--- config.mk ---
export PLATFORM = ihp-sg13g2
export DESIGN_NAME = freq_meter
export DESIGN_NICKNAME = d
export VERILOG_FILES = /design/src/rtl/freq_meter.sv
export SDC_FILE = /design/constraint.sdc
export NUM_CORES = 1
export LEC_CHECK = 0
export BUFFER_PORTS_ARGS = -buffer_cell sg13g2_buf_1
export CORE_MARGIN = 25
export CORE_UTILIZATION = 38
export DETAILED_ROUTE_END_ITERATION = 16
export SYNTH_ARGS = -nofsm -noshare
export SYNTH_HDL_FRONTEND = slang
export SYNTH_SLANG_ARGS = --single-unit
--- constraint.sdc ---
create_clock -name clk -period 1.4 [get_ports clk]
set_input_delay 0 -clock clk [delete_from_list [all_inputs] [get_ports clk]]
set_output_delay 0 -clock clk [all_outputs]
set_load 0.05 [all_outputs]
--- src/rtl/freq_meter.sv ---
// rtl/freq_meter.sv - gated rising-edge counter measuring an asynchronous square wave
module freq_meter #(
    parameter int unsigned GATE_CYCLES = 50000000,
    parameter int unsigned CNT_WIDTH   = 32
) (
    input  logic                 clk,
    input  logic                 rst_n,
    input  logic                 en,
    input  logic                 sig_in,
    output logic [CNT_WIDTH-1:0] count_out,
    output logic                 ovf,
    output logic                 valid,
    output logic [7:0]           LEDS
);

    localparam int unsigned TW = (GATE_CYCLES > 1) ? $clog2(GATE_CYCLES) : 1;
    localparam logic [TW-1:0] T_LAST = TW'(GATE_CYCLES - 1);
    localparam logic [CNT_WIDTH-1:0] C_MAX = '1;
    localparam int unsigned LW = (CNT_WIDTH < 8) ? CNT_WIDTH : 8;

    typedef enum logic {
        IDLE    = 1'b0,
        MEASURE = 1'b1
    } state_t;

    state_t               state;
    state_t               state_nxt;
    logic                 s1;
    logic                 s2;
    logic                 p;
    logic                 edge_det;
    logic [TW-1:0]        timer;
    logic [TW-1:0]        timer_nxt;
    logic [CNT_WIDTH-1:0] cnt;
    logic [CNT_WIDTH-1:0] cnt_nxt;
    logic [CNT_WIDTH-1:0] cnt_sum;
    logic                 sticky;
    logic                 sticky_nxt;
    logic                 sat_now;
    logic                 terminal;

    // Synchronizer and history flop reset high so a level held across reset is not an edge.
    always_ff @(posedge clk or negedge rst_n) begin
        if (!rst_n) begin
            s1 <= 1'b1;
            s2 <= 1'b1;
            p  <= 1'b1;
        end else begin
            s1 <= sig_in;
            s2 <= s1;
            p  <= s2;
        end
    end

    assign edge_det = s2 & ~p;
    assign sat_now  = edge_det & (cnt == C_MAX);
    assign cnt_sum  = (edge_det && (cnt != C_MAX)) ? cnt + CNT_WIDTH'(1) : cnt;
    assign terminal = (state == MEASURE) && (timer == T_LAST);

    always_ff @(posedge clk or negedge rst_n) begin
        if (!rst_n) begin
            state  <= IDLE;
            timer  <= '0;
            cnt    <= '0;
            sticky <= 1'b0;
        end else begin
            state  <= state_nxt;
            timer  <= timer_nxt;
            cnt    <= cnt_nxt;
            sticky <= sticky_nxt;
        end
    end

    always_comb begin
        state_nxt  = state;
        timer_nxt  = timer;
        cnt_nxt    = cnt;
        sticky_nxt = sticky;
        case (state)
            IDLE: begin
                timer_nxt  = '0;
                cnt_nxt    = '0;
                sticky_nxt = 1'b0;
                if (en) begin
                    state_nxt = MEASURE;
                end
            end
            MEASURE: begin
                if (terminal) begin
                    timer_nxt  = '0;
                    cnt_nxt    = '0;
                    sticky_nxt = 1'b0;
                end else begin
                    timer_nxt  = timer + TW'(1);
                    cnt_nxt    = cnt_sum;
                    sticky_nxt = sticky | sat_now;
                end
                // Dropping en discards the partial window; a completing one still publishes.
                if (!en) begin
                    state_nxt  = IDLE;
                    timer_nxt  = '0;
                    cnt_nxt    = '0;
                    sticky_nxt = 1'b0;
                end
            end
            default: begin
                state_nxt = IDLE;
            end
        endcase
    end

    always_ff @(posedge clk or negedge rst_n) begin
        if (!rst_n) begin
            count_out <= '0;
            ovf       <= 1'b0;
            valid     <= 1'b0;
            LEDS      <= '0;
        end else begin
            valid <= terminal;
            if (terminal) begin
                count_out <= cnt_sum;
                ovf       <= sticky | sat_now;
            end
            LEDS <= 8'(count_out[LW-1:0]);
        end
    end

endmodule
==> results of run 1 <==
==> layout make-up <==
cell class | count | area [um2] | area share
sequential | 105 | 5150 | 0.446
multi-input combinational | 390 | 3920 | 0.339
timing repair buffer | 177 | 1560 | 0.135
clock buffer | 17 | 749 | 0.0648
inverter | 27 | 147 | 0.0127
clock inverter | 7 | 38.1 | 0.00329
==> layout by cell type (no fill, tap or decap), types with 2 or more instances in the layout <==
cell type,netlist,final
sg13g2_nand2_1,52,52
sg13g2_dfrbpq_2,0,5
sg13g2_a21oi_2,0,2
sg13g2_nor3_1,9,7
sg13g2_buf_1,16,139
sg13g2_nand2b_1,5,5
sg13g2_nor2_1,45,44
sg13g2_and2_1,6,6
sg13g2_nand3b_1,6,6
sg13g2_dfrbpq_1,105,100
sg13g2_xor2_1,18,18
sg13g2_nand4_1,29,29
sg13g2_nor4_1,21,20
sg13g2_nor4_2,3,4
sg13g2_buf_4,3,6
sg13g2_dlygate4sd3_1,0,2
sg13g2_or4_1,18,18
sg13g2_xnor2_1,10,10
sg13g2_buf_8,5,12
sg13g2_nor3_2,0,2
sg13g2_and3_1,3,3
sg13g2_nor2b_1,4,4
sg13g2_nand3_1,44,44
sg13g2_nand2_2,2,2
sg13g2_o21ai_1,53,53
sg13g2_nor2_2,1,2
sg13g2_and4_1,8,7
sg13g2_or2_1,13,13
sg13g2_buf_2,22,19
sg13g2_inv_1,27,34
sg13g2_a21oi_1,27,25
sg13g2_or3_1,11,10
sg13g2_buf_16,1,16
==> report_power, final <==
group | switching (uW) | internal, uW | total, uW
clock network | 870 | 1730 | 2600
logic | 71.1 | 30.6 | 102
registers | 2.57 | 4060 | 4070
total | 943 | 5820 | 6760
==> layer usage <==
metal / vias up / global-route usage / wire length [um]
Metal1: 2379 / - / -
Metal2: 2060 / 0.134 / 9780
Metal3: 106 / 0.0896 / 7800
Metal4: 6 / 0.00275 / 584
Metal5: - / 0 / 80
==> worst reg2reg max path, stage by stage (launching register included) <==
cell	delay, ns
sg13g2_dfrbpq_2	0.20
sg13g2_nand4_1	0.18
sg13g2_nor4_2	0.27
sg13g2_buf_2	0.18
sg13g2_nand4_1	0.11
sg13g2_buf_2	0.12
sg13g2_or4_1	0.16
sg13g2_nand3_1	0.04
==> sequential cells by signal, summed over array words and instances (netlist names) <==
register   flops
p              1
count_out     32
valid          1
cnt           32
s1             1
ovf            1
state          1
sticky         1
timer         26
s2             1
LEDS           8
==> repair_timing <==
| action | in CTS | in global routing |
|---|---|---|
| gates resized for setup | 1 | 24 |
| setup endpoints to repair | 7 | 56 |
| hold buffers | 2 | 0 |
| setup buffers | 2 | 14 |
| endpoints found under the hold margin | 3 | 0 |
| pin swaps | 2 | 27 |
==> through the flow <==
| stage | utilization | TNS [ns] |
|---|---|---|
| final | 0.470 | 0 |
| after global routing | 0.470 | -0.250 |
| after CTS | 0.461 | 0 |
| after detailed placement | 0.426 | -0.0547 |
| after global placement | 0.426 | 0 |
| after floorplan | - | 0 |
==> how the worst min path moves through the flow <==
stage | end | slack (ns) | startpoint
2_1_floorplan | state | 0.03 | en
5_1_grt | cnt[26] | 0.04 | rst_n
6_report | cnt[26] | 0.04 | rst_n
3_3_place_gp | s1 | 0.11 | sig_in
4_1_cts | cnt[26] | 0.04 | rst_n
3_5_place_dp | s1 | 0.11 | sig_in
==> cells by family (layout without fill, tap and decap cells) <==
| kind of cell | after synthesis | after routing |
|---|---|---|
| multiplexers | 1 | 1 |
| flip-flops | 105 | 105 |
| AO/OA/AOI/OAI | 81 | 81 |
| buffers and inverters | 74 | 228 |
| XOR/XNOR | 28 | 28 |
| AND/OR/NAND/NOR | 280 | 280 |
==> flow_summary.yaml, run 1 <==
placed_design:
  io_buffers: 45
  placedInstanceArea_um2: 10500
  routability_congestion_estimate: 0.474
  hpwl_mm: 13.9
  preCtsSetupSlack_ns: -0.0229
  placed_cells: 681
grt:
  grt_first_pass_wirelength_mm: 29.1
  first_global_vias: 4620
  largest_net_degree_at_the_start_of_global_routing: 17
  groute.usage.overall: 0.0553
  globalRouteOverflowTotal: 0
  grt_antenna_before_repair: 0
worst_setup_path:
  path_cells: "nand4_1 > nor4_2 > buf_2 > nand4_1 > buf_2 > or4_1 > nand3_1"
  slowest_delay_ns: 0.27
  r2r-start: "cnt[9]"
  crit_path_top_delay_cell: "sg13g2_nor4_2"
  type_of_the_worst_setup_path: "reg2reg"
  reg2regPathDepth: 7
  endpoint_kind: "register"
  timing.critical_path.max_delay_family: "simple AND/OR/NAND/NOR gates"
  critical_path.startpoint: "cnt[9]"
  cp_max_fo: 7
  critical_path.n_buffers_inverters: 2
  cp.depth: 7
  timing.critical_path.required_ns: 1.58
  rr_endpoint: "count_out[15]"
  worst_setup_path_endpoint: "count_out[15]"
  regToRegSetupSlack_ns: 0.03
  critPathArrivalTime_ns: 1.55
  timing.critical_path.from_type: "register"
sta:
  period_share: 0.975
  fmax_mhz: 733
  timing.clock.skew_ns: 0.00518
  maxSlewViolCount: 0
  max_slew.worst_pin.slew_ns: 0.276
  setup_violations: 0
  worst_slew_margin_rel: 0.890
  whs_ns: 0.0353
  finalWorstPathRequiredPeriod_ns: 1.37
  setup_repair_after_global_routing_missed_its_margin: "true"
  fanout_violations: 1
  final_hold_vio_count: 0
  setup_slack_ns: 0.0350
yosys:
  synthesis.nets: 573
  post_synth_mux_area_share: 0.00187
  synthesized_area_fraction_occupied_by_xor_and_xnor_cells: 0.0420
  yosys_most_used_dff: "sg13g2_dfrbpq_1"
  synth_most_common_cell: "sg13g2_dfrbpq_1"
  biggest_area_contributors_in_the_synthesized_netlist: "sg13g2_dfrbpq_1 (53%), sg13g2_o21ai_1 (5.0%), sg13g2_nand3_1 (4.1%)"
  post-synth-top-area-fraction: 0.531
  mappedNetlistArea_um2: 9690
  ys_warn_count: 1
  syn-instance-count: 569
  postSynthRegisterBits: 105
  yosysTopAreaCell: "sg13g2_dfrbpq_1"
  synth.distinct_cells: 31
  synth-compound-area-share: 0.0760
  synth_seq_area_share: 0.531
  synth_common_cells: "sg13g2_dfrbpq_1 (105), sg13g2_o21ai_1 (53), sg13g2_nand2_1 (52), sg13g2_nor2_1 (45), sg13g2_nand3_1 (44)"
  postSynthAreaPerCell_um2: 17.0
  yosys.area_share.simple: 0.280
  dominant_combinational_cell_family_by_area_after_synthesis: "simple AND/OR/NAND/NOR gates"
detailed_routing:
  dr.first_iter.drc_count: 267
  route.detailed.vias_per_inst: 6.29
  drtPass1Iterations: 4
  drc: 0
  routed_wl_mm: 18.2
  vias: 4551
  post_drt_wl_per_cell_um: 25.2
  antenna_violating_nets_post_route: 0
clocking:
  numCtsBuffers: 17
  clock_path_buffers: 2
  clk_pin_slew_ns: 0.03
  clock_tree.root_cell: "sg13g2_buf_8"
  cts_tree: "built"
  cts_max_level: 4
  number_of_clock_sinks: 105
  worstSkewPairLatency_ns: 0.30
layout:
  post_route_cells_drive_above_1_share: 0.0996
  antenna_cells_inserted: 0
  post-route-cell-area_um2: 11600
  finish.cell_count_without_fillers: 723
  nNetsFinal: 722
  final.fill_count: 1452
  syn_to_final_growth_pct: 19.4
run:
  max_cap_viol_count: 0
floorplan:
  die_x_um: 210
  floorplan.rows: 41
  die-height_um: 210
  core_area_um2: 24600
  die-area_um2: 44000
  floorplan.io_pins: 46
  tapCellCount: 0
  initial_utilization: 0.393
power:
  pwr_density_cell_nw_per_um2: 585
  total_power_uw: 6760
  power.ir.vdd_worst_mv: 5.35
  leakage_power_summed_over_all_cells_uw: 0.877
status:
  violations: "max-fanout violations"
  run_status: "complete, but fails checks"
min_path:
  min_path_type: "in2async"
No activity file was read; power rests on OpenSTA's default activity.
==> run 2, diff against run 1 <==
==> constraint.sdc (replaced) <==
create_clock -name clk -period 1.4 [get_ports clk]
set_input_delay 0.07 -clock clk [delete_from_list [all_inputs] [get_ports clk]]
set_output_delay 0.07 -clock clk [all_outputs]
set_load 0.05 [all_outputs]
==> run 2 against run 1 <==
  * The run ends with max-fanout violations, negative setup slack unresolved
  * Sequential share of layout area down 1.2 points
  * Register-to-register slack got worse by 0.04 ns
  * Combinational power about the same
  * First-iteration DRC count is 31% higher
  * Non-clock buffer count is 10 higher
  * Via count up 1.8%
  * Critical path depth did not move
  * Wire length is 3.2% higher
  * Clock skew decreased by 0.0016 ns
  * Sequential power is essentially flat
  * Core utilization up 1.2 points
  * Maximum frequency decreased by 3.1%
  * Critical endpoint is now count_out[24]
==> flow_summary.yaml, run 2 (same netlist as run 1, synthesis figures left out) <==
status:
  run_status: "complete, but fails checks"
  violations: "max-fanout violations, negative setup slack"
clocking:
  cts_tree: "built"
  number_of_clock_sinks: 105
  clock_tree.root_cell: "sg13g2_buf_8"
  clk_pin_slew_ns: 0.03
  numCtsBuffers: 17
  clock_path_buffers: 2
  worstSkewPairLatency_ns: 0.30
  cts_max_level: 4
grt:
  first_global_vias: 4626
  groute.usage.overall: 0.0569
  globalRouteOverflowTotal: 0
  grt_first_pass_wirelength_mm: 29.7
  grt_antenna_before_repair: 0
  largest_net_degree_at_the_start_of_global_routing: 17
worst_setup_path:
  r2r-start: "timer[20]"
  type_of_the_worst_setup_path: "reg2reg"
  crit_path_top_delay_cell: "sg13g2_or4_1"
  regToRegSetupSlack_ns: -0.008
  reg2regPathDepth: 7
  endpoint_kind: "register"
  critical_path.n_buffers_inverters: 2
  rr_endpoint: "count_out[24]"
  timing.critical_path.required_ns: 1.58
  critPathArrivalTime_ns: 1.59
  timing.critical_path.from_type: "register"
  path_common_cell: "sg13g2_or4_1"
  timing.critical_path.max_delay_family: "simple AND/OR/NAND/NOR gates"
  cp_max_fo: 7
  slowest_delay_ns: 0.26
  path_cells: "nand4_1 > or4_1 > or3_2 > buf_8 > buf_16 > or4_1 > nand3_1"
sta:
  max_slew.worst_pin.slew_ns: 0.242
  timing.clock.skew_ns: 0.00361
  worst_slew_margin_rel: 0.903
  finalWorstPathRequiredPeriod_ns: 1.41
  maxSlewViolCount: 0
  setup_repair_after_global_routing_missed_its_margin: "true"
  fanout_violations: 1
  final_hold_vio_count: 0
  fin_setup_tns_ns: -0.00827
  setup_violations: 1
  period_share: 1.01
  setup_slack_ns: -0.00827
  fmax_mhz: 710
power:
  leakage_power_summed_over_all_cells_uw: 0.862
  pwr_density_cell_nw_per_um2: 570
  power.ir.vdd_worst_mv: 6.37
layout:
  finalCoreUtilization: 0.482
  layout_commonest_cell: "sg13g2_buf_1"
  nNetsFinal: 732
  post_route_cells_drive_above_1_share: 0.113
  syn_to_final_growth_pct: 22.6
  antenna_cells_inserted: 0
  post-route-cell-area_um2: 11900
  reg_top3: "cnt (32), count_out (32), timer (26)"
  layout.cells.most_common_list: "sg13g2_buf_1 (141), sg13g2_dfrbpq_1 (101), sg13g2_o21ai_1 (53)"
  finish.cell_count_without_fillers: 733
placed_design:
  io_buffers: 45
  hpwl_mm: 14.2
  preCtsSetupSlack_ns: -0.0156
  placed_cells: 689
  routability_congestion_estimate: 0.474
  placedInstanceArea_um2: 10600
detailed_routing:
  routed_wl_mm: 18.8
  route.layer.metal2.wl_mm: 10.5
  dr.first_iter.drc_count: 351
  metal4WireLength_um: 426
  antenna_violating_nets_post_route: 0
  route.detailed.vias_per_inst: 6.32
  detailed_routed_wire_length_on_metal3_mm: 7.90
  drtPass1Iterations: 4
  vias: 4633
  drc: 0
  post_drt_wl_per_cell_um: 25.7
floorplan:
  die-height_um: 210
  tapCellCount: 0
  die_x_um: 210
  core_area_um2: 24600
  initial_utilization: 0.393
  floorplan.io_pins: 46
  die-area_um2: 44000
  floorplan.rows: 41
min_path:
  min_path_type: "in2async"
run:
  max_cap_viol_count: 0
==> run 2: changes by cell type in the layout (fill, tap and decap cells not counted), sizes merged <==
cell and delta:
buf +10
==> run 2: where the power goes <==
part	internal, uW	switching [uW]
Clock	1730	864
Sequential	4060	2.72
Combinational	33.9	70.8
Total	5820	938
==> run 2: worst max path at each step <==
stage / start / to / slack [ns] / cells past startpoint
after floorplan: cnt[0] / count_out[21] / 0.008 / 8
after global placement: timer[21] / count_out[9] / -0.02 / 7
after detailed placement: timer[20] / count_out[9] / -0.02 / 7
after CTS: cnt[9] / count_out[30] / 0.004 / 7
after global routing: timer[20] / count_out[16] / -0.06 / 7
final: timer[20] / count_out[24] / -0.008 / 7
==> run 2: stage by stage <==
step	total power, uW	hold WS, ns
floorplan	4130	0.102
global placement	4200	0.182
detailed placement	4210	0.184
CTS	6800	0.0960
global route	6920	0.106
finish	6760	0.111
==> run 2: cell type report <==
type                       instances  area [um2]
clock buffer                      17         749
sequential                       105        5150
inverter                          27         147
multi-input combinational        390        3930
timing repair buffer             187        1850
clock inverter                     7        38.1
fill                            1452       12800
==> run 2: repair_timing <==
action	CTS	global route
setup endpoints to repair	5	70
pin swaps	1	51
gates resized for setup	1	48
hold buffers	2	0
endpoints found under the hold margin	2	0
setup buffers	1	18
==> run 2: layer usage <==
metal   GRT usage  share of wire  vias to the layer above
Metal5          0              0                        -
Metal4    0.00127          0.023                        0
Metal3     0.0861           0.42                       87
Metal2      0.147           0.56                     2146
Metal1          -              -                     2400
==> run 3, diff against run 2 <==
Settings changed: CELL_PAD_IN_SITES_DETAIL_PLACEMENT set to 1, CELL_PAD_IN_SITES_GLOBAL_PLACEMENT set to 1, PLACE_DENSITY_LB_ADDON set to 0.1.
==> run 3 against run 2 <==
  * The flow finishes with violations (max-fanout violations)
  * Worst hold slack gained 0.050 ns
  * Via count decreased by 0.52%
  * Non-clock buffer count increased by 8
  * Wire length grew 8.7%
  * Total power up 0.33%
  * Critical path depth stayed put
  * Register-to-register slack gained 0.02 ns
  * Design area grew 0.87%
  * First-iteration DRC count decreased by 38%
  * Critical endpoint is now count_out[15]
  * Largest cell class unchanged
  * Largest power group unchanged
==> flow_summary.yaml, run 3 (same netlist as run 1, synthesis figures left out) <==
status:
  run_status: "complete, but fails checks"
  violations: "max-fanout violations"
clocking:
  worstSkewPairLatency_ns: 0.31
  number_of_clock_sinks: 105
  clock_tree.root_cell: "sg13g2_buf_8"
  cts_max_level: 4
  clk_pin_slew_ns: 0.03
  cts_tree: "built"
  clock_path_buffers: 2
  numCtsBuffers: 17
worst_setup_path:
  slowest_delay_ns: 0.26
  cp_max_fo: 7
  path_common_cell: "sg13g2_or4_1"
  timing.critical_path.required_ns: 1.58
  timing.critical_path.from_type: "register"
  path_cells: "nand4_1 > or4_1 > or3_2 > buf_8 > buf_1 > or4_1 > nand3_1"
  endpoint_kind: "register"
  critPathArrivalTime_ns: 1.58
  type_of_the_worst_setup_path: "reg2reg"
  crit_path_top_delay_cell: "sg13g2_or3_2"
sta:
  timing.clock.skew_ns: 0.0163
  fin_setup_tns_ns: 0
  worst_slew_margin_rel: 0.897
  max_slew.worst_pin.slew_ns: 0.259
  final_hold_vio_count: 0
  finalWorstPathRequiredPeriod_ns: 1.39
  maxSlewViolCount: 0
  period_share: 0.994
  setup_violations: 0
  setup_repair_after_global_routing_missed_its_margin: "true"
  fmax_mhz: 719
  fanout_violations: 1
power:
  power.ir.vdd_worst_mv: 6.99
  pwr_density_cell_nw_per_um2: 566
  leakage_power_summed_over_all_cells_uw: 0.795
detailed_routing:
  post_drt_wl_per_cell_um: 27.6
  metal4WireLength_um: 283
  route.detailed.vias_per_inst: 6.22
  detailed_routed_wire_length_on_metal3_mm: 8.92
  vias: 4609
  drc: 0
  routed_wl_mm: 20.5
  antenna_violating_nets_post_route: 0
  drtPass1Iterations: 4
  route.layer.metal2.wl_mm: 11.3
  dr.first_iter.drc_count: 218
grt:
  grt_antenna_before_repair: 0
  globalRouteOverflowTotal: 0
  groute.usage.overall: 0.0617
  grt_first_pass_wirelength_mm: 31.9
  largest_net_degree_at_the_start_of_global_routing: 17
  first_global_vias: 4862
run:
  max_cap_viol_count: 0
placed_design:
  placed_cells: 691
  routability_congestion_estimate: 0.482
  hpwl_mm: 15.6
  io_buffers: 45
  placedInstanceArea_um2: 10600
floorplan:
  die-height_um: 210
  die_x_um: 210
  floorplan.rows: 41
  floorplan.io_pins: 46
  tapCellCount: 0
  initial_utilization: 0.393
  core_area_um2: 24600
  die-area_um2: 44000
layout:
  syn_to_final_growth_pct: 23.6
  finish.cell_count_without_fillers: 741
  reg_top3: "cnt (32), count_out (32), timer (26)"
  antenna_cells_inserted: 0
  nNetsFinal: 740
  post_route_cells_drive_above_1_share: 0.134
  post-route-cell-area_um2: 12000
  layout.cells.most_common_list: "sg13g2_buf_1 (135), sg13g2_dfrbpq_1 (100), sg13g2_o21ai_1 (53)"
  layout_commonest_cell: "sg13g2_buf_1"
min_path:
  min_path_type: "in2async"
run 3: changes by cell type in the layout (fill, tap and decap cells not counted), sizes merged:
cell  delta
buf      +8
run 3: final timing paths:
check	startpoint	endpoint	slack [ns]	depth (start not counted)
max	timer[19]	count_out[15]	0.009	7
min	rst_n	count_out[26]	0.16	1
max reg2reg	timer[19]	count_out[15]	0.009	7
min reg2reg	s1	s2	0.20	0
max in group asynchronous	rst_n	count_out[21]	0.78	3
min in group clk	s1	s2	0.20	0
run 3: what timing repair did:
item                                    4_1_cts  5_1_grt
setup buffers                                 2       23
endpoints found under the hold margin         3        0
hold buffers                                  2        0
gates resized for setup                       5       53
endpoints found under the setup margin       19       81
pin swaps                                     4       41
run 3: layout make-up:
| cell class | instances | area, um2 |
|---|---|---|
| Clock buffer | 17 | 749 |
| Clock inverter | 7 | 38.1 |
| Fill cell | 1661 | 12600 |
| Inverter | 27 | 147 |
| Multi-Input combinational cell | 390 | 3960 |
| Sequential cell | 105 | 5150 |
| Timing Repair Buffer | 195 | 1930 |
run 3: routing by layer:
layer | vias up | share of wire | GRT usage
Metal5 | - | 0 | 0
Metal4 | 0 | 0.014 | 0
Metal3 | 46 | 0.44 | 0.0992
Metal2 | 2156 | 0.55 | 0.153
Metal1 | 2407 | - | -
run 3: where the power goes:
part / switching, uW / internal [uW]
Combinational: 74.2 / 36.3
Clock: 878 / 1730
Sequential: 3.18 / 4060
Total: 955 / 5830
run 3: worst max-delay path: cells and delay by family (launching register included):
kind	cells	cell delay [ns]
buffers and inverters	2	0.19
and+or+nand+nor	5	0.86
DFF	1	0.22
run 3: through the flow:
| step | total power [uW] | setup slack, ns | util | hold WS (ns) |
|---|---|---|---|---|
| floorplan | 4130 | 0.00796 | - | 0.102 |
| global placement | 4210 | -0.0465 | 0.430 | 0.178 |
| detailed placement | 4210 | -0.0655 | 0.430 | 0.184 |
| CTS | 6840 | 0.00484 | 0.465 | 0.159 |
| global route | 6960 | -0.115 | 0.486 | 0.173 |
| finish | 6780 | 0.00859 | 0.486 | 0.160 |
